<file path="src/rtl/top_level_module.sv">
// Single-clock FIFO with registered read data and registered status flags.
// Dropped writes (full) and dropped reads (empty) raise a one-cycle pulse.
module top_level_module #(
   parameter int unsigned DATA_WIDTH = 16,
   parameter int unsigned ADDR_WIDTH = 4
) (
   input  logic                  FIFO_clk,
   input  logic                  FIFO_reset_n,
   input  logic [DATA_WIDTH-1:0] data_in,
   input  logic                  FIFO_w_en,
   output logic                  FIFO_full,
   input  logic                  FIFO_r_en,
   output logic [DATA_WIDTH-1:0] data_out,
   output logic                  FIFO_empty,
   output logic                  FIFO_overflow,
   output logic                  FIFO_underflow
);

   localparam int unsigned DEPTH = 2 ** ADDR_WIDTH;
   localparam int unsigned PTR_W = ADDR_WIDTH + 1;

   logic [DATA_WIDTH-1:0] mem [DEPTH];
   logic [PTR_W-1:0]      wptr;
   logic [PTR_W-1:0]      rptr;
   logic [PTR_W-1:0]      wptr_nxt_c;
   logic [PTR_W-1:0]      rptr_nxt_c;
   logic                  wr_acc_c;
   logic                  rd_acc_c;
   logic                  empty_nxt_c;
   logic                  full_nxt_c;

   // Accept decisions use the registered flags; the extra pointer MSB tells full from empty.
   always_comb begin
      wr_acc_c    = FIFO_w_en & ~FIFO_full;
      rd_acc_c    = FIFO_r_en & ~FIFO_empty;
      wptr_nxt_c  = wptr + PTR_W'(wr_acc_c);
      rptr_nxt_c  = rptr + PTR_W'(rd_acc_c);
      empty_nxt_c = (wptr_nxt_c == rptr_nxt_c);
      full_nxt_c  = (wptr_nxt_c[ADDR_WIDTH-1:0] == rptr_nxt_c[ADDR_WIDTH-1:0]) &&
                    (wptr_nxt_c[ADDR_WIDTH] != rptr_nxt_c[ADDR_WIDTH]);
   end

   // Storage is intentionally not reset.
   always_ff @(posedge FIFO_clk) begin
      if (wr_acc_c) begin
         mem[wptr[ADDR_WIDTH-1:0]] <= data_in;
      end
   end

   always_ff @(posedge FIFO_clk or negedge FIFO_reset_n) begin
      if (!FIFO_reset_n) begin
         wptr           <= '0;
         rptr           <= '0;
         data_out       <= '0;
         FIFO_empty     <= 1'b1;
         FIFO_full      <= 1'b0;
         FIFO_overflow  <= 1'b0;
         FIFO_underflow <= 1'b0;
      end else begin
         wptr           <= wptr_nxt_c;
         rptr           <= rptr_nxt_c;
         FIFO_empty     <= empty_nxt_c;
         FIFO_full      <= full_nxt_c;
         FIFO_overflow  <= FIFO_w_en & FIFO_full;
         FIFO_underflow <= FIFO_r_en & FIFO_empty;
         if (rd_acc_c) begin
            data_out <= mem[rptr[ADDR_WIDTH-1:0]];
         end
      end
   end

endmodule

</file>
<file path="config.mk">
export PLATFORM = ihp-sg13g2
export DESIGN_NAME = top_level_module
export DESIGN_NICKNAME = d
export VERILOG_FILES = /design/src/rtl/top_level_module.sv
export SDC_FILE = /design/constraint.sdc
export NUM_CORES = 1
export LEC_CHECK = 0
export BUFFER_PORTS_ARGS = -buffer_cell sg13g2_buf_2
export CAP_MARGIN = 0
export CORE_UTILIZATION = 61
export DETAILED_ROUTE_END_ITERATION = 8
export PLACE_DENSITY = 0.86
export SETUP_SLACK_MARGIN = 0.05
export SYNTH_ARGS = -nofsm -noshare
export SYNTH_HDL_FRONTEND = slang
export SYNTH_SLANG_ARGS = --single-unit
</file>
<file path="constraint.sdc">
create_clock -name FIFO_clk -period 1.6 [get_ports FIFO_clk]
set_input_delay 0.16 -clock FIFO_clk [delete_from_list [all_inputs] [get_ports FIFO_clk]]
set_output_delay 0.16 -clock FIFO_clk [all_outputs]
set_load 0.005 [all_outputs]
</file>
==> flow_summary.html, run 1 <==
<table>
<tr><th>Metric</th><th>Value</th></tr>
<tr><th colspan="2">Route</th></tr>
<tr><td>Vias per cell</td><td>roughly 6.1</td></tr>
<tr><td>Total vias in the final route</td><td>between 7000 and 8000</td></tr>
<tr><td>Post-route DRC violation count</td><td>0</td></tr>
<tr><td>Sum of Metal3 wire segment lengths after detailed routing</td><td>roughly 18000 um</td></tr>
<tr><td>Total iterations of the first detailed-routing run</td><td>4</td></tr>
<tr><td>DRC violation total after the first TritonRoute iteration</td><td>310</td></tr>
<tr><td>Metal4 layer wire length in the routed design</td><td>677 um</td></tr>
<tr><td>Total wire length</td><td>40200 um</td></tr>
<tr><td>Antenna viol nets, final</td><td>0</td></tr>
<tr><td>Metal2 Wirelength</td><td>approximately 22000 um</td></tr>
<tr><td>Wirelength per Cell</td><td>approximately 32 um</td></tr>
<tr><th colspan="2">Clock tree</th></tr>
<tr><td># resized after CTS</td><td>0</td></tr>
<tr><td>Htree depth</td><td>3</td></tr>
<tr><td>Insertion delay of the later-clocked pin in the worst-skew pair</td><td>just over 0.3 ns</td></tr>
<tr><td>Clock tree from TritonCTS</td><td>built</td></tr>
<tr><td>Post-CTS setup buffers</td><td>0</td></tr>
<tr><td>Cts bufs inserted</td><td>45</td></tr>
<tr><td>Maximum clock path buffer count</td><td>3</td></tr>
<tr><td>Clock-pin slew on the worst setup and hold paths</td><td>~0.03 ns</td></tr>
<tr><td>Number of clock sinks</td><td>286</td></tr>
<tr><td>Root Buffer</td><td>buf_8</td></tr>
<tr><td>Hold-fix buffer count after cts</td><td>0</td></tr>
<tr><th colspan="2">Yosys</th></tr>
<tr><td>Synthesized instance count</td><td>approximately 860</td></tr>
<tr><td>Register bit total from synthesis</td><td>about 290</td></tr>
<tr><td>Netlist cell types</td><td>34</td></tr>
<tr><td>Leading register cell type out of synthesis</td><td>dfrbpq_1</td></tr>
<tr><td>Fraction of the yosys area taken by sequential cells</td><td>58.8%</td></tr>
<tr><td>Per-instance average area after synthesis</td><td>about 28 um^2</td></tr>
<tr><td>Count of synthesis-stage warnings from yosys</td><td>1</td></tr>
<tr><td>Post-synthesis cell area</td><td>between 20000 and 25000 um^2</td></tr>
<tr><th colspan="2">Timing</th></tr>
<tr><td>Fmax</td><td>between 700 and 800 MHz</td></tr>
<tr><td>Slew margin rel.</td><td>87.9%</td></tr>
<tr><td>Number of failing hold endpoints at the final stage</td><td>0</td></tr>
<tr><td>Setup tns final</td><td>0 ns</td></tr>
<tr><td>Total count of max-transition violations in the final report</td><td>0</td></tr>
<tr><td>Pins over their fanout limit</td><td>0</td></tr>
<tr><td>Fin crit period</td><td>between 1 and 1.5 ns</td></tr>
<tr><td>Final Cycle Share</td><td>between 80% and 90%</td></tr>
<tr><td>RSZ-0062 raised after global routing</td><td>no</td></tr>
<tr><td>Final-report setup violation count</td><td>0</td></tr>
<tr><td>Setup clock skew after layout</td><td>0.00833 ns</td></tr>
<tr><td>Slew of the pin with the lowest slew margin</td><td>just over 0.3 ns</td></tr>
<tr><th colspan="2">Die</th></tr>
<tr><td>Tap Cells</td><td>0</td></tr>
<tr><td>Row Count</td><td>between 50 and 60</td></tr>
<tr><td>Top-level port count</td><td>40</td></tr>
<tr><td>Die area</td><td>roughly 54000 um^2</td></tr>
<tr><td>Die Height</td><td>233 um</td></tr>
<tr><td>Die extent in x</td><td>approximately 230 um</td></tr>
<tr><td>Effective utilization at floorplan</td><td>about 63%</td></tr>
<tr><td>Area of the core</td><td>~38000 um^2</td></tr>
<tr><th colspan="2">Power</th></tr>
<tr><td>Maximum resistive drop on vdd</td><td>13.1 mV</td></tr>
<tr><td>Static power due to leakage</td><td>849 nW</td></tr>
<tr><td>Pwr Density</td><td>between 1000 and 1500 nW/um^2</td></tr>
<tr><th colspan="2">Placed design</th></tr>
<tr><td>Half-perimeter wire length after placement</td><td>between 20000 and 30000 um</td></tr>
<tr><td>Routability congestion estimate</td><td>around 0.45</td></tr>
<tr><td>Port Buffer Count</td><td>39</td></tr>
<tr><th colspan="2">Setup path</th></tr>
<tr><td>Crit path max fanout</td><td>5</td></tr>
<tr><td>R2r worst-path depth</td><td>5</td></tr>
<tr><td>Stages on the worst setup path</td><td>5</td></tr>
<tr><td>Type of element launching the critical path</td><td>flip-flop</td></tr>
<tr><td>Critical path data arrival time</td><td>~1.6 ns</td></tr>
<tr><td>Worst path required time</td><td>1.78 ns</td></tr>
<tr><td>Classification of the worst setup path</td><td>reg2reg</td></tr>
<tr><td>Crit end category</td><td>flip-flop</td></tr>
<tr><td>Max stage delay on crit path</td><td>between 0.2 and 0.3 ns</td></tr>
<tr><td>Cell-by-cell trace of the critical path</td><td>nand3b_1, nand2b_1, nor2_1, buf_1, mux2_1</td></tr>
<tr><td>Critical-path cell with the highest stage delay</td><td>buf_1</td></tr>
<tr><td>Family with the most delay on the worst path</td><td>simple AND/OR/NAND/NOR gates</td></tr>
<tr><td>Buffers plus inverters on the worst setup path</td><td>1</td></tr>
<tr><th colspan="2">Hold path</th></tr>
<tr><td>Type of the tightest min-delay check</td><td>in2reg</td></tr>
<tr><td>Hold Path Depth</td><td>2</td></tr>
<tr><th colspan="2">Finish</th></tr>
<tr><td>Antenna Diode Count</td><td>0</td></tr>
<tr><td>Area delta synth-&gt;final</td><td>18.5%</td></tr>
<tr><td>Final Net Count</td><td>1258</td></tr>
<tr><td>Fraction of final layout cells with drive strength greater than 1</td><td>around 11%</td></tr>
<tr><td>Final core utilization</td><td>between 70% and 80%</td></tr>
<tr><th colspan="2">Global route</th></tr>
<tr><td>Largest net degree at the start of global routing</td><td>9</td></tr>
<tr><td>Residual overflow from global routing</td><td>0</td></tr>
<tr><td>First-pass GRT wire length</td><td>just over 60000 um</td></tr>
<tr><td>Via count of the first global-routing pass</td><td>roughly 8100</td></tr>
<tr><td>Combined global-route utilization of all metal layers</td><td>9.86%</td></tr>
<tr><td>Number of antenna violations at the first check in global routing</td><td>0</td></tr>
<tr><th colspan="2">Outcome</th></tr>
<tr><td>Outcome</td><td>completed</td></tr>
<tr><th colspan="2">Job</th></tr>
<tr><td>Max capacitance violation total</td><td>0</td></tr>
</table>
-- where the power goes --
part	switching (mW)	total (mW)	internal, mW
Combinational	2.76	7.38	4.62
Sequential	1.29	15.6	14.3
Clock	2.06	6.10	4.03
Total	6.11	29.1	23.0
-- cell type report --
| type | instances | area (um^2) |
|---|---|---|
| Fill cell | 1390 | 9810 |
| Inverter | 6 | 32.7 |
| Multi-Input combinational cell | 471 | 8690 |
| Clock buffer | 49 | 2030 |
| Sequential cell | 286 | 14000 |
| Clock inverter | 1 | 7.26 |
| Timing Repair Buffer | 172 | 1600 |
| Tie cell | 256 | 1860 |
-- cell usage in the layout, fill, tap and decap left out, types with 8 or more instances in the layout --
| cell type | instances |
|---|---|
| buf_16 | 40 |
| buf_1 | 89 |
| nand2_1 | 14 |
| mux2_1 | 264 |
| nor3_1 | 9 |
| nor2_1 | 10 |
| buf_4 | 8 |
| buf_2 | 64 |
| dfrbpq_1 | 286 |
| nand2b_1 | 10 |
| buf_8 | 20 |
| a21o_1 | 11 |
| a22oi_1 | 16 |
| mux4_1 | 64 |
| a21oi_1 | 12 |
| o21ai_1 | 15 |
| xnor2_1 | 10 |
| tiehi | 256 |
-- metal layers --
metal / track usage, % / up-vias / share of wire [%]
Metal2: 24.4 / 3477 / 54
Metal1: - / 3937 / -
Metal3: 15.8 / 99 / 45
Metal4: 0.0642 / 0 / 1.7
Metal5: 0 / - / 0
-- cell usage after synthesis (all sizes together) (10+ instances only) --
master  count  area (um^2)
a21o       11          140
a21oi      12          109
a22oi      16          174
buf       100         1090
dfrbpq    286        14000
mux2      264         4790
mux4       64         2440
nand2      16          123
nand2b     11          105
nor2       10         72.6
nor3       10         98.0
o21ai      15          136
xnor2      10          145
-- per-stage QoR --
| step | std cells | area [um^2] | worst slack [ns] | power (mW) | hold WS, ns |
|---|---|---|---|---|---|
| after floorplan | 1119 | 25700 | 0.368 | 21.1 | 0.247 |
| after global placement | 1191 | 26200 | 0.237 | 22.7 | 0.270 |
| after detailed placement | 1191 | 26200 | 0.219 | 23.0 | 0.279 |
| after CTS | 1241 | 28200 | 0.180 | 29.1 | 0.0142 |
| after global routing | 1241 | 28200 | 0.0646 | 30.1 | 0.00684 |
| final | 1241 | 28200 | 0.196 | 29.1 | 0.0306 |
-- final timing paths --
check | startpoint | to | slack (ns)
setup reg to reg | wptr[0] | mem[9][0] | 0.20
max in group asynchronous | FIFO_reset_n | data_out[4] | 1.13
min in group asynchronous | FIFO_reset_n | data_out[2] | 0.10
hold reg to reg | data_out[13] | data_out[13] | 0.28
setup / recovery | wptr[0] | mem[9][0] | 0.20
hold / removal | FIFO_w_en | FIFO_overflow | 0.03
-- sequential cells by signal (all words and copies together) (netlist names) --
signal / flops
FIFO_overflow: 1
FIFO_full: 1
FIFO_underflow: 1
wptr: 5
FIFO_empty: 1
rptr: 5
data_out: 16
mem: 256
-- worst reg2reg max path, delay by kind of cell (launching register included) --
family | cells | stage delay (ns)
and+or+nand+nor | 3 | 0.56
muxes | 1 | 0.22
DFF | 1 | 0.23
buffers and inverters | 1 | 0.28
-- kinds of logic after synthesis --
family                 after synthesis  synth area share [%]
multiplexers                       328                  30.3
flip-flops                         286                  58.8
buffers and inverters              106                  4.70
AND/OR/NAND/NOR                     71                  2.69
AO/OA/AOI/OAI                       55                  2.40
XOR/XNOR                            17                  1.04
other                                1                0.0305
Note: power is estimated with default switching activity, not from simulation.
==> run 2, diff against run 1 <==
--- a/config.mk
+++ b/config.mk
@@ -7,9 +7,10 @@
 export LEC_CHECK = 0
 export BUFFER_PORTS_ARGS = -buffer_cell sg13g2_buf_2
 export CAP_MARGIN = 0
-export CORE_UTILIZATION = 61
+export CORE_UTILIZATION = 60
+export CTS_BUF_LIST = sg13g2_buf_4
 export DETAILED_ROUTE_END_ITERATION = 8
-export PLACE_DENSITY = 0.86
+export PLACE_DENSITY = 0.85
 export SETUP_SLACK_MARGIN = 0.05
 export SYNTH_ARGS = -nofsm -noshare
 export SYNTH_HDL_FRONTEND = slang
==> constraint.sdc (replaced) <==
create_clock -name FIFO_clk -period 1.65 [get_ports FIFO_clk]
set_input_delay 0.165 -clock FIFO_clk [delete_from_list [all_inputs] [get_ports FIFO_clk]]
set_output_delay 0.165 -clock FIFO_clk [all_outputs]
set_load 0.005 [all_outputs]
==> flow_summary.html, run 2 (synthesis results as in run 1) <==
<table>
<tr><th>Metric</th><th>Value</th></tr>
<tr><th colspan="2">Finish</th></tr>
<tr><td>Most frequent standard cell in the layout excluding fill and tap cells</td><td>dfrbpq_1 (unchanged)</td></tr>
<tr><td>Antenna Diode Count</td><td>0 (unchanged)</td></tr>
<tr><td>Area delta synth-&gt;final</td><td>14.8% (was 18.5%)</td></tr>
<tr><td>Final core utilization</td><td>70.1% (was 74.2%)</td></tr>
<tr><td>Final Net Count</td><td>1285 (was 1258)</td></tr>
<tr><td>Top library cells by usage in the layout, fill and taps aside</td><td>dfrbpq_1 (286), mux2_1 (264), tiehi (256) (unchanged)</td></tr>
<tr><td>Fraction of final layout cells with drive strength greater than 1</td><td>11.4% (was 11.1%)</td></tr>
<tr><td>Post-Layout Cell Count</td><td>1291 (was 1241)</td></tr>
<tr><td>Number of flip-flops in the largest register</td><td>256 (unchanged)</td></tr>
<tr><th colspan="2">Power</th></tr>
<tr><td>Share of total power consumed by net switching</td><td>21.9% (was 21.0%)</td></tr>
<tr><td>Static power due to leakage</td><td>910 nW (was 849 nW)</td></tr>
<tr><td>Pwr Density</td><td>918 nW/um^2 (was 1030 nW/um^2)</td></tr>
<tr><td>Sequential group share of total power</td><td>59.9% (was 53.7%)</td></tr>
<tr><td>Power share of the clock group</td><td>11.9% (was 21.0%)</td></tr>
<tr><td>Total power</td><td>25.1 mW (was 29.1 mW)</td></tr>
<tr><td>Total net switching power</td><td>5.50 mW (was 6.11 mW)</td></tr>
<tr><td>Combinational group share of total power</td><td>28.2% (was 25.4%)</td></tr>
<tr><td>Maximum resistive drop on vdd</td><td>11.4 mV (was 13.1 mV)</td></tr>
<tr><td>Internal</td><td>19.6 mW (was 23.0 mW)</td></tr>
<tr><th colspan="2">Timing</th></tr>
<tr><td>Setup clock skew after layout</td><td>0.0285 ns (was 0.00833 ns)</td></tr>
<tr><td>Slew margin rel.</td><td>85.0% (was 87.9%)</td></tr>
<tr><td>Fmax</td><td>654 MHz (was 712 MHz)</td></tr>
<tr><td>Pins over their fanout limit</td><td>0 (unchanged)</td></tr>
<tr><td>Number of failing hold endpoints at the final stage</td><td>0 (unchanged)</td></tr>
<tr><td>Fin crit period</td><td>1.53 ns (was 1.40 ns)</td></tr>
<tr><td>RSZ-0062 raised after global routing</td><td>no (unchanged)</td></tr>
<tr><td>Setup tns final</td><td>0 ns (unchanged)</td></tr>
<tr><td>Total count of max-transition violations in the final report</td><td>0 (unchanged)</td></tr>
<tr><td>Slew of the pin with the lowest slew margin</td><td>0.377 ns (was 0.304 ns)</td></tr>
<tr><td>Final Cycle Share</td><td>92.6% (was 87.8%)</td></tr>
<tr><td>Final-report setup violation count</td><td>0 (unchanged)</td></tr>
<tr><td>Final setup slack of the worst path</td><td>0.122 ns (was 0.196 ns)</td></tr>
<tr><th colspan="2">Outcome</th></tr>
<tr><td>Outcome</td><td>completed (unchanged)</td></tr>
<tr><th colspan="2">Clock tree</th></tr>
<tr><td>Clock tree from TritonCTS</td><td>built (unchanged)</td></tr>
<tr><td>Post-CTS setup buffers</td><td>0 (unchanged)</td></tr>
<tr><td>Cts bufs inserted</td><td>57 (was 45)</td></tr>
<tr><td>Root Buffer</td><td>buf_4 (was buf_8)</td></tr>
<tr><td>Number of clock sinks</td><td>286 (unchanged)</td></tr>
<tr><td>Insertion delay of the later-clocked pin in the worst-skew pair</td><td>0.40 ns (was 0.31 ns)</td></tr>
<tr><td>Maximum clock path buffer count</td><td>3 (unchanged)</td></tr>
<tr><td>Clock-pin slew on the worst setup and hold paths</td><td>0.05 ns (was 0.03 ns)</td></tr>
<tr><td>Htree depth</td><td>3 (unchanged)</td></tr>
<tr><th colspan="2">Route</th></tr>
<tr><td>DRC violation total after the first TritonRoute iteration</td><td>341 (was 310)</td></tr>
<tr><td>Vias per cell</td><td>5.95 (was 6.05)</td></tr>
<tr><td>Total iterations of the first detailed-routing run</td><td>4 (unchanged)</td></tr>
<tr><td>Wirelength per Cell</td><td>31.2 um (was 32.4 um)</td></tr>
<tr><td>Post-route DRC violation count</td><td>0 (unchanged)</td></tr>
<tr><td>Total wire length</td><td>40300 um (was 40200 um)</td></tr>
<tr><td>Total vias in the final route</td><td>7679 (was 7513)</td></tr>
<tr><td>Antenna viol nets, final</td><td>0 (unchanged)</td></tr>
<tr><th colspan="2">Die</th></tr>
<tr><td>Die extent in x</td><td>234 um (was 233 um)</td></tr>
<tr><td>Die Height</td><td>234 um (was 233 um)</td></tr>
<tr><td>Top-level port count</td><td>40 (unchanged)</td></tr>
<tr><td>Area of the core</td><td>39100 um^2 (was 38000 um^2)</td></tr>
<tr><td>Die area</td><td>54900 um^2 (was 54100 um^2)</td></tr>
<tr><td>Effective utilization at floorplan</td><td>61.0% (was 62.6%)</td></tr>
<tr><td>Row Count</td><td>52 (was 51)</td></tr>
<tr><td>Tap Cells</td><td>0 (unchanged)</td></tr>
<tr><th colspan="2">Hold path</th></tr>
<tr><td>Hold Path Depth</td><td>3 (was 2)</td></tr>
<tr><td>Type of the tightest min-delay check</td><td>in2reg (unchanged)</td></tr>
<tr><th colspan="2">Job</th></tr>
<tr><td>Max capacitance violation total</td><td>0 (unchanged)</td></tr>
<tr><th colspan="2">Global route</th></tr>
<tr><td>Residual overflow from global routing</td><td>0 (unchanged)</td></tr>
<tr><td>Number of antenna violations at the first check in global routing</td><td>0 (unchanged)</td></tr>
<tr><td>Largest net degree at the start of global routing</td><td>9 (unchanged)</td></tr>
<tr><td>Combined global-route utilization of all metal layers</td><td>9.80% (was 9.86%)</td></tr>
<tr><td>Via count of the first global-routing pass</td><td>8445 (was 8136)</td></tr>
<tr><td>First-pass GRT wire length</td><td>62100 um (was 61600 um)</td></tr>
<tr><th colspan="2">Setup path</th></tr>
<tr><td>Crit end category</td><td>flip-flop (unchanged)</td></tr>
<tr><td>Worst path required time</td><td>1.92 ns (was 1.78 ns)</td></tr>
<tr><td>R2r worst-path depth</td><td>5 (unchanged)</td></tr>
<tr><td>Critical path data arrival time</td><td>1.80 ns (was 1.59 ns)</td></tr>
<tr><td>Classification of the worst setup path</td><td>reg2reg (unchanged)</td></tr>
<tr><td>Type of element launching the critical path</td><td>flip-flop (unchanged)</td></tr>
<tr><td>Cell-by-cell trace of the critical path</td><td>nand3b_1, nand2b_1, nor2_1, buf_1, mux2_1 (unchanged)</td></tr>
<tr><td>Critical-path cell with the highest stage delay</td><td>buf_1 (unchanged)</td></tr>
<tr><td>Crit path max fanout</td><td>8 (was 5)</td></tr>
<tr><td>Max stage delay on crit path</td><td>0.31 ns (was 0.28 ns)</td></tr>
<tr><th colspan="2">Placed design</th></tr>
<tr><td>Dpl cells</td><td>1188 (was 1191)</td></tr>
<tr><td>Half-perimeter wire length after placement</td><td>29600 um (was 29200 um)</td></tr>
<tr><td>Port Buffer Count</td><td>39 (unchanged)</td></tr>
<tr><td>Routability congestion estimate</td><td>0.461 (was 0.453)</td></tr>
<tr><td>Place WS</td><td>0.138 ns (was 0.219 ns)</td></tr>
</table>
## run 2: final cells by class
type	instances	area (um^2)
clock inverters	28	171
tie cells	256	1860
flip-flops and latches	286	14000
fillers	1635	11700
clock buffers	57	827
inverters	6	32.7
multi-input cells	471	8690
repair buffers	187	1770
## run 2: layer usage
layer	up-vias	share of wire (%)	wire (um)	track usage [%]
Metal3	93	45	18100	15.8
Metal5	-	0	0	0
Metal1	3996	-	-	-
Metal2	3590	54	21700	24.2
Metal4	0	1.3	516	0
## run 2: metrics by stage
step | cell area [um^2] | hold slack, ns
3_5_place_dp | 26100 | 0.275
4_1_cts | 27300 | 0.000874
3_3_place_gp | 26100 | 0.271
5_1_grt | 27400 | 0.125
2_1_floorplan | 25700 | 0.252
6_report | 27400 | 0.155
## run 2: critical path, delay by kind of cell (launching register included)
kind                   cells  cell delay, ns
muxes                      1            0.22
and+or+nand+nor            3            0.57
buffers and inverters      1            0.31
DFF                        1            0.30
## run 2: power by group through the flow
stage	logic (mW)	clock network, mW	registers, mW
2_1_floorplan	5.85	0	14.6
3_3_place_gp	6.85	0	15.1
3_5_place_dp	6.99	0	15.2
4_1_cts	7.07	2.98	15.1
5_1_grt	7.59	3.28	15.3
6_report	7.08	2.98	15.1
## run 2: path summary, 6_finish.rpt
path                                    from            to  slack (ns)
worst min register to register  data_out[13]  data_out[13]        0.29
max in group asynchronous       FIFO_reset_n   data_out[9]        0.90
worst max-delay path                 wptr[0]    mem[13][8]        0.12
worst max register to register       wptr[0]    mem[13][8]        0.12
min in group asynchronous       FIFO_reset_n    FIFO_empty        0.33
worst min-delay path              data_in[6]     mem[4][6]        0.16
## run 2: repair_timing
action / in CTS / in global routing
setup endpoints to repair: 0 / 3
resized for setup: 0 / 2
hold buffers: 15 / 3
hold endpoints to repair: 27 / 17
==> run 3, diff against run 2 <==
--- a/config.mk
+++ b/config.mk
@@ -11,6 +11,7 @@
 export CTS_BUF_LIST = sg13g2_buf_4
 export DETAILED_ROUTE_END_ITERATION = 8
 export PLACE_DENSITY = 0.85
+export REMOVE_ABC_BUFFERS = 1
 export SETUP_SLACK_MARGIN = 0.05
 export SYNTH_ARGS = -nofsm -noshare
 export SYNTH_HDL_FRONTEND = slang
==> flow_summary.html, run 3 (synthesis results as in run 1) <==
<table>
<tr><th>Metric</th><th>Value</th></tr>
<tr><th colspan="2">Setup path</th></tr>
<tr><td>Critical path data arrival time</td><td>1.73 ns (was 1.80 ns)</td></tr>
<tr><td>Cell-by-cell trace of the critical path</td><td>dlygate4sd3_1, buf_2, nor2b_1, nor2b_2, nand2_2, nor2_1, buf_1, mux2_1 (was nand3b_1, nand2b_1, nor2_1, buf_1, mux2_1)</td></tr>
<tr><td>Type of element launching the critical path</td><td>primary input (was flip-flop)</td></tr>
<tr><td>Max stage delay on crit path</td><td>0.38 ns (was 0.31 ns)</td></tr>
<tr><td>Source of the worst register-to-register timing path</td><td>FIFO_full (was wptr[0])</td></tr>
<tr><td>Crit end category</td><td>flip-flop (unchanged)</td></tr>
<tr><td>Reg-to-reg slack, setup</td><td>0.19 ns (was 0.12 ns)</td></tr>
<tr><td>Crit path max fanout</td><td>8 (unchanged)</td></tr>
<tr><td>R2r worst-path depth</td><td>6 (was 5)</td></tr>
<tr><td>Classification of the worst setup path</td><td>in2reg (was reg2reg)</td></tr>
<tr><td>Critical-path cell with the highest stage delay</td><td>dlygate4sd3_1 (was buf_1)</td></tr>
<tr><td>FF-to-FF End</td><td>mem[7][6] (was mem[13][8])</td></tr>
<tr><td>Worst path required time</td><td>1.91 ns (was 1.92 ns)</td></tr>
<tr><th colspan="2">Timing</th></tr>
<tr><td>Total count of max-transition violations in the final report</td><td>0 (unchanged)</td></tr>
<tr><td>RSZ-0062 raised after global routing</td><td>no (unchanged)</td></tr>
<tr><td>Final-report setup violation count</td><td>0 (unchanged)</td></tr>
<tr><td>Fin crit period</td><td>1.48 ns (was 1.53 ns)</td></tr>
<tr><td>Setup clock skew after layout</td><td>0.0251 ns (was 0.0285 ns)</td></tr>
<tr><td>Slew margin rel.</td><td>83.5% (was 85.0%)</td></tr>
<tr><td>Pins over their fanout limit</td><td>0 (unchanged)</td></tr>
<tr><td>Slew of the pin with the lowest slew margin</td><td>0.415 ns (was 0.377 ns)</td></tr>
<tr><td>Fmax</td><td>677 MHz (was 654 MHz)</td></tr>
<tr><td>Final Cycle Share</td><td>89.5% (was 92.6%)</td></tr>
<tr><td>Final hold slack</td><td>0.141 ns (was 0.155 ns)</td></tr>
<tr><td>Final setup slack of the worst path</td><td>0.173 ns (was 0.122 ns)</td></tr>
<tr><td>Number of failing hold endpoints at the final stage</td><td>0 (unchanged)</td></tr>
<tr><th colspan="2">Route</th></tr>
<tr><td>Total wire length</td><td>39400 um (was 40300 um)</td></tr>
<tr><td>Post-route DRC violation count</td><td>0 (unchanged)</td></tr>
<tr><td>Total iterations of the first detailed-routing run</td><td>4 (unchanged)</td></tr>
<tr><td>Vias per cell</td><td>5.83 (was 5.95)</td></tr>
<tr><td>DRC violation total after the first TritonRoute iteration</td><td>425 (was 341)</td></tr>
<tr><td>Antenna viol nets, final</td><td>0 (unchanged)</td></tr>
<tr><td>Total vias in the final route</td><td>7567 (was 7679)</td></tr>
<tr><td>Wirelength per Cell</td><td>30.4 um (was 31.2 um)</td></tr>
<tr><th colspan="2">Finish</th></tr>
<tr><td>Final core utilization</td><td>70.1% (about the same)</td></tr>
<tr><td>Layout Cell Area excl Fill</td><td>27400 um^2 (about the same)</td></tr>
<tr><td>Fraction of final layout cells with drive strength greater than 1</td><td>10.8% (was 11.4%)</td></tr>
<tr><td>Number of flip-flops in the largest register</td><td>256 (unchanged)</td></tr>
<tr><td>Post-Layout Cell Count</td><td>1297 (was 1291)</td></tr>
<tr><td>Final Net Count</td><td>1286 (was 1285)</td></tr>
<tr><td>Area delta synth-&gt;final</td><td>14.9% (was 14.8%)</td></tr>
<tr><td>Antenna Diode Count</td><td>0 (unchanged)</td></tr>
<tr><td>Top library cells by usage in the layout, fill and taps aside</td><td>dfrbpq_1 (286), mux2_1 (264), tiehi (256) (unchanged)</td></tr>
<tr><td>Most frequent standard cell in the layout excluding fill and tap cells</td><td>dfrbpq_1 (unchanged)</td></tr>
<tr><th colspan="2">Clock tree</th></tr>
<tr><td>Clock-pin slew on the worst setup and hold paths</td><td>0.05 ns (about the same)</td></tr>
<tr><td>Number of clock sinks</td><td>286 (unchanged)</td></tr>
<tr><td>Maximum clock path buffer count</td><td>3 (unchanged)</td></tr>
<tr><td>Htree depth</td><td>3 (unchanged)</td></tr>
<tr><td>Cts bufs inserted</td><td>56 (was 57)</td></tr>
<tr><td>Root Buffer</td><td>buf_4 (unchanged)</td></tr>
<tr><td>Insertion delay of the later-clocked pin in the worst-skew pair</td><td>0.39 ns (was 0.40 ns)</td></tr>
<tr><td>Post-CTS setup buffers</td><td>0 (unchanged)</td></tr>
<tr><td>Clock tree from TritonCTS</td><td>built (unchanged)</td></tr>
<tr><th colspan="2">Power</th></tr>
<tr><td>Internal</td><td>19.6 mW (about the same)</td></tr>
<tr><td>Combinational group share of total power</td><td>28.2% (about the same)</td></tr>
<tr><td>Maximum resistive drop on vdd</td><td>30.0 mV (was 11.4 mV)</td></tr>
<tr><td>Pwr Density</td><td>916 nW/um^2 (was 918 nW/um^2)</td></tr>
<tr><td>Sequential group share of total power</td><td>59.9% (about the same)</td></tr>
<tr><td>Static power due to leakage</td><td>911 nW (was 910 nW)</td></tr>
<tr><td>Share of total power consumed by net switching</td><td>21.6% (was 21.9%)</td></tr>
<tr><td>Power share of the clock group</td><td>11.9% (about the same)</td></tr>
<tr><td>Total net switching power</td><td>5.43 mW (was 5.50 mW)</td></tr>
<tr><th colspan="2">Placed design</th></tr>
<tr><td>Port Buffer Count</td><td>39 (unchanged)</td></tr>
<tr><td>Routability congestion estimate</td><td>0.455 (was 0.461)</td></tr>
<tr><td>Half-perimeter wire length after placement</td><td>29200 um (was 29600 um)</td></tr>
<tr><td>Cell area after placement</td><td>26100 um^2 (about the same)</td></tr>
<tr><td>Dpl cells</td><td>1191 (was 1188)</td></tr>
<tr><td>Place WS</td><td>0.189 ns (was 0.138 ns)</td></tr>
<tr><th colspan="2">Hold path</th></tr>
<tr><td>Hold Path Depth</td><td>3 (unchanged)</td></tr>
<tr><td>Type of the tightest min-delay check</td><td>in2reg (unchanged)</td></tr>
<tr><td>Worst min-delay path startpoint</td><td>data_in[8] (was data_in[6])</td></tr>
<tr><td>Hold worst-path end</td><td>mem[13][8] (was mem[4][6])</td></tr>
<tr><th colspan="2">Die</th></tr>
<tr><td>Top-level port count</td><td>40 (unchanged)</td></tr>
<tr><td>Die Height</td><td>234 um (unchanged)</td></tr>
<tr><td>Die extent in x</td><td>234 um (unchanged)</td></tr>
<tr><td>Die area</td><td>54900 um^2 (unchanged)</td></tr>
<tr><td>Row Count</td><td>52 (unchanged)</td></tr>
<tr><td>Tap Cells</td><td>0 (unchanged)</td></tr>
<tr><td>Area of the core</td><td>39100 um^2 (unchanged)</td></tr>
<tr><td>Effective utilization at floorplan</td><td>61.0% (unchanged)</td></tr>
<tr><th colspan="2">Outcome</th></tr>
<tr><td>Outcome</td><td>completed (unchanged)</td></tr>
<tr><th colspan="2">Global route</th></tr>
<tr><td>Combined global-route utilization of all metal layers</td><td>9.62% (was 9.80%)</td></tr>
<tr><td>First-pass GRT wire length</td><td>61000 um (was 62100 um)</td></tr>
<tr><td>Via count of the first global-routing pass</td><td>8330 (was 8445)</td></tr>
<tr><td>Largest net degree at the start of global routing</td><td>9 (unchanged)</td></tr>
<tr><td>Residual overflow from global routing</td><td>0 (unchanged)</td></tr>
<tr><td>Number of antenna violations at the first check in global routing</td><td>0 (unchanged)</td></tr>
<tr><th colspan="2">Job</th></tr>
<tr><td>Max capacitance violation total</td><td>0 (unchanged)</td></tr>
</table>
-- run 3: cell count changes in the layout (fill, tap and decap cells not counted) --
| cell | previous run | this run |
|---|---|---|
| buf_1 | 92 | 100 |
| buf_2 | 66 | 60 |
| buf_4 | 62 | 63 |
| inv_4 | 1 | 0 |
| inv_2 | 7 | 6 |
| dlygate4sd3_1 | 18 | 17 |
| inv_1 | 26 | 32 |
-- run 3: metrics by stage --
step | power [mW] | TNS (ns)
finish | 25.1 | 0
global route | 26.1 | 0
CTS | 25.1 | 0
detailed placement | 22.2 | 0
global placement | 22.0 | 0
floorplan | 20.6 | -35.32
-- run 3: repair_timing --
item	in CTS	in global routing
hold buffers	15	2
hold endpoints to repair	32	8
gates resized for setup	0	0
-- run 3: power groups by stage --
| stage | Sequential (mW) | Clock, mW | Combinational [mW] |
|---|---|---|---|
| floorplan | 15.2 | 0 | 5.43 |
| global placement | 15.0 | 0 | 6.91 |
| detailed placement | 15.2 | 0 | 7.04 |
| CTS | 15.0 | 2.96 | 7.11 |
| global route | 15.3 | 3.24 | 7.63 |
| finish | 15.0 | 2.97 | 7.08 |
-- run 3: how the worst max path moves through the flow --
stage | from | end | slack [ns] | depth (start not counted)
2_1_floorplan | rptr[2] | data_out[11] | -1.13 | 5
3_5_place_dp | FIFO_w_en | mem[6][12] | 0.19 | 7
3_3_place_gp | FIFO_w_en | mem[6][12] | 0.22 | 7
5_1_grt | FIFO_w_en | mem[6][12] | 0.10 | 8
4_1_cts | FIFO_w_en | mem[6][12] | 0.21 | 8
6_report | FIFO_w_en | mem[6][5] | 0.17 | 8
-- run 3: area by class of cell --
cell class | count | area, um^2
tie cells | 256 | 1860
clock buffers | 57 | 827
repair buffers | 189 | 1780
multi-input cells | 471 | 8690
fillers | 1625 | 11700
flip-flops and latches | 286 | 14000
inverters | 6 | 32.7
clock inverters | 32 | 185
-- run 3: layer usage --
layer   wire length, um  GRT usage, %
Metal4              785        0.0715
Metal5               38             0
Metal2            20900          23.5
Metal3            17600          15.7
-- run 3: critical path, delay by kind of cell --
family,cells,cell delay [ns]
muxes,1,0.22
and+or+nand+nor,4,0.55
buffers and inverters,3,0.80
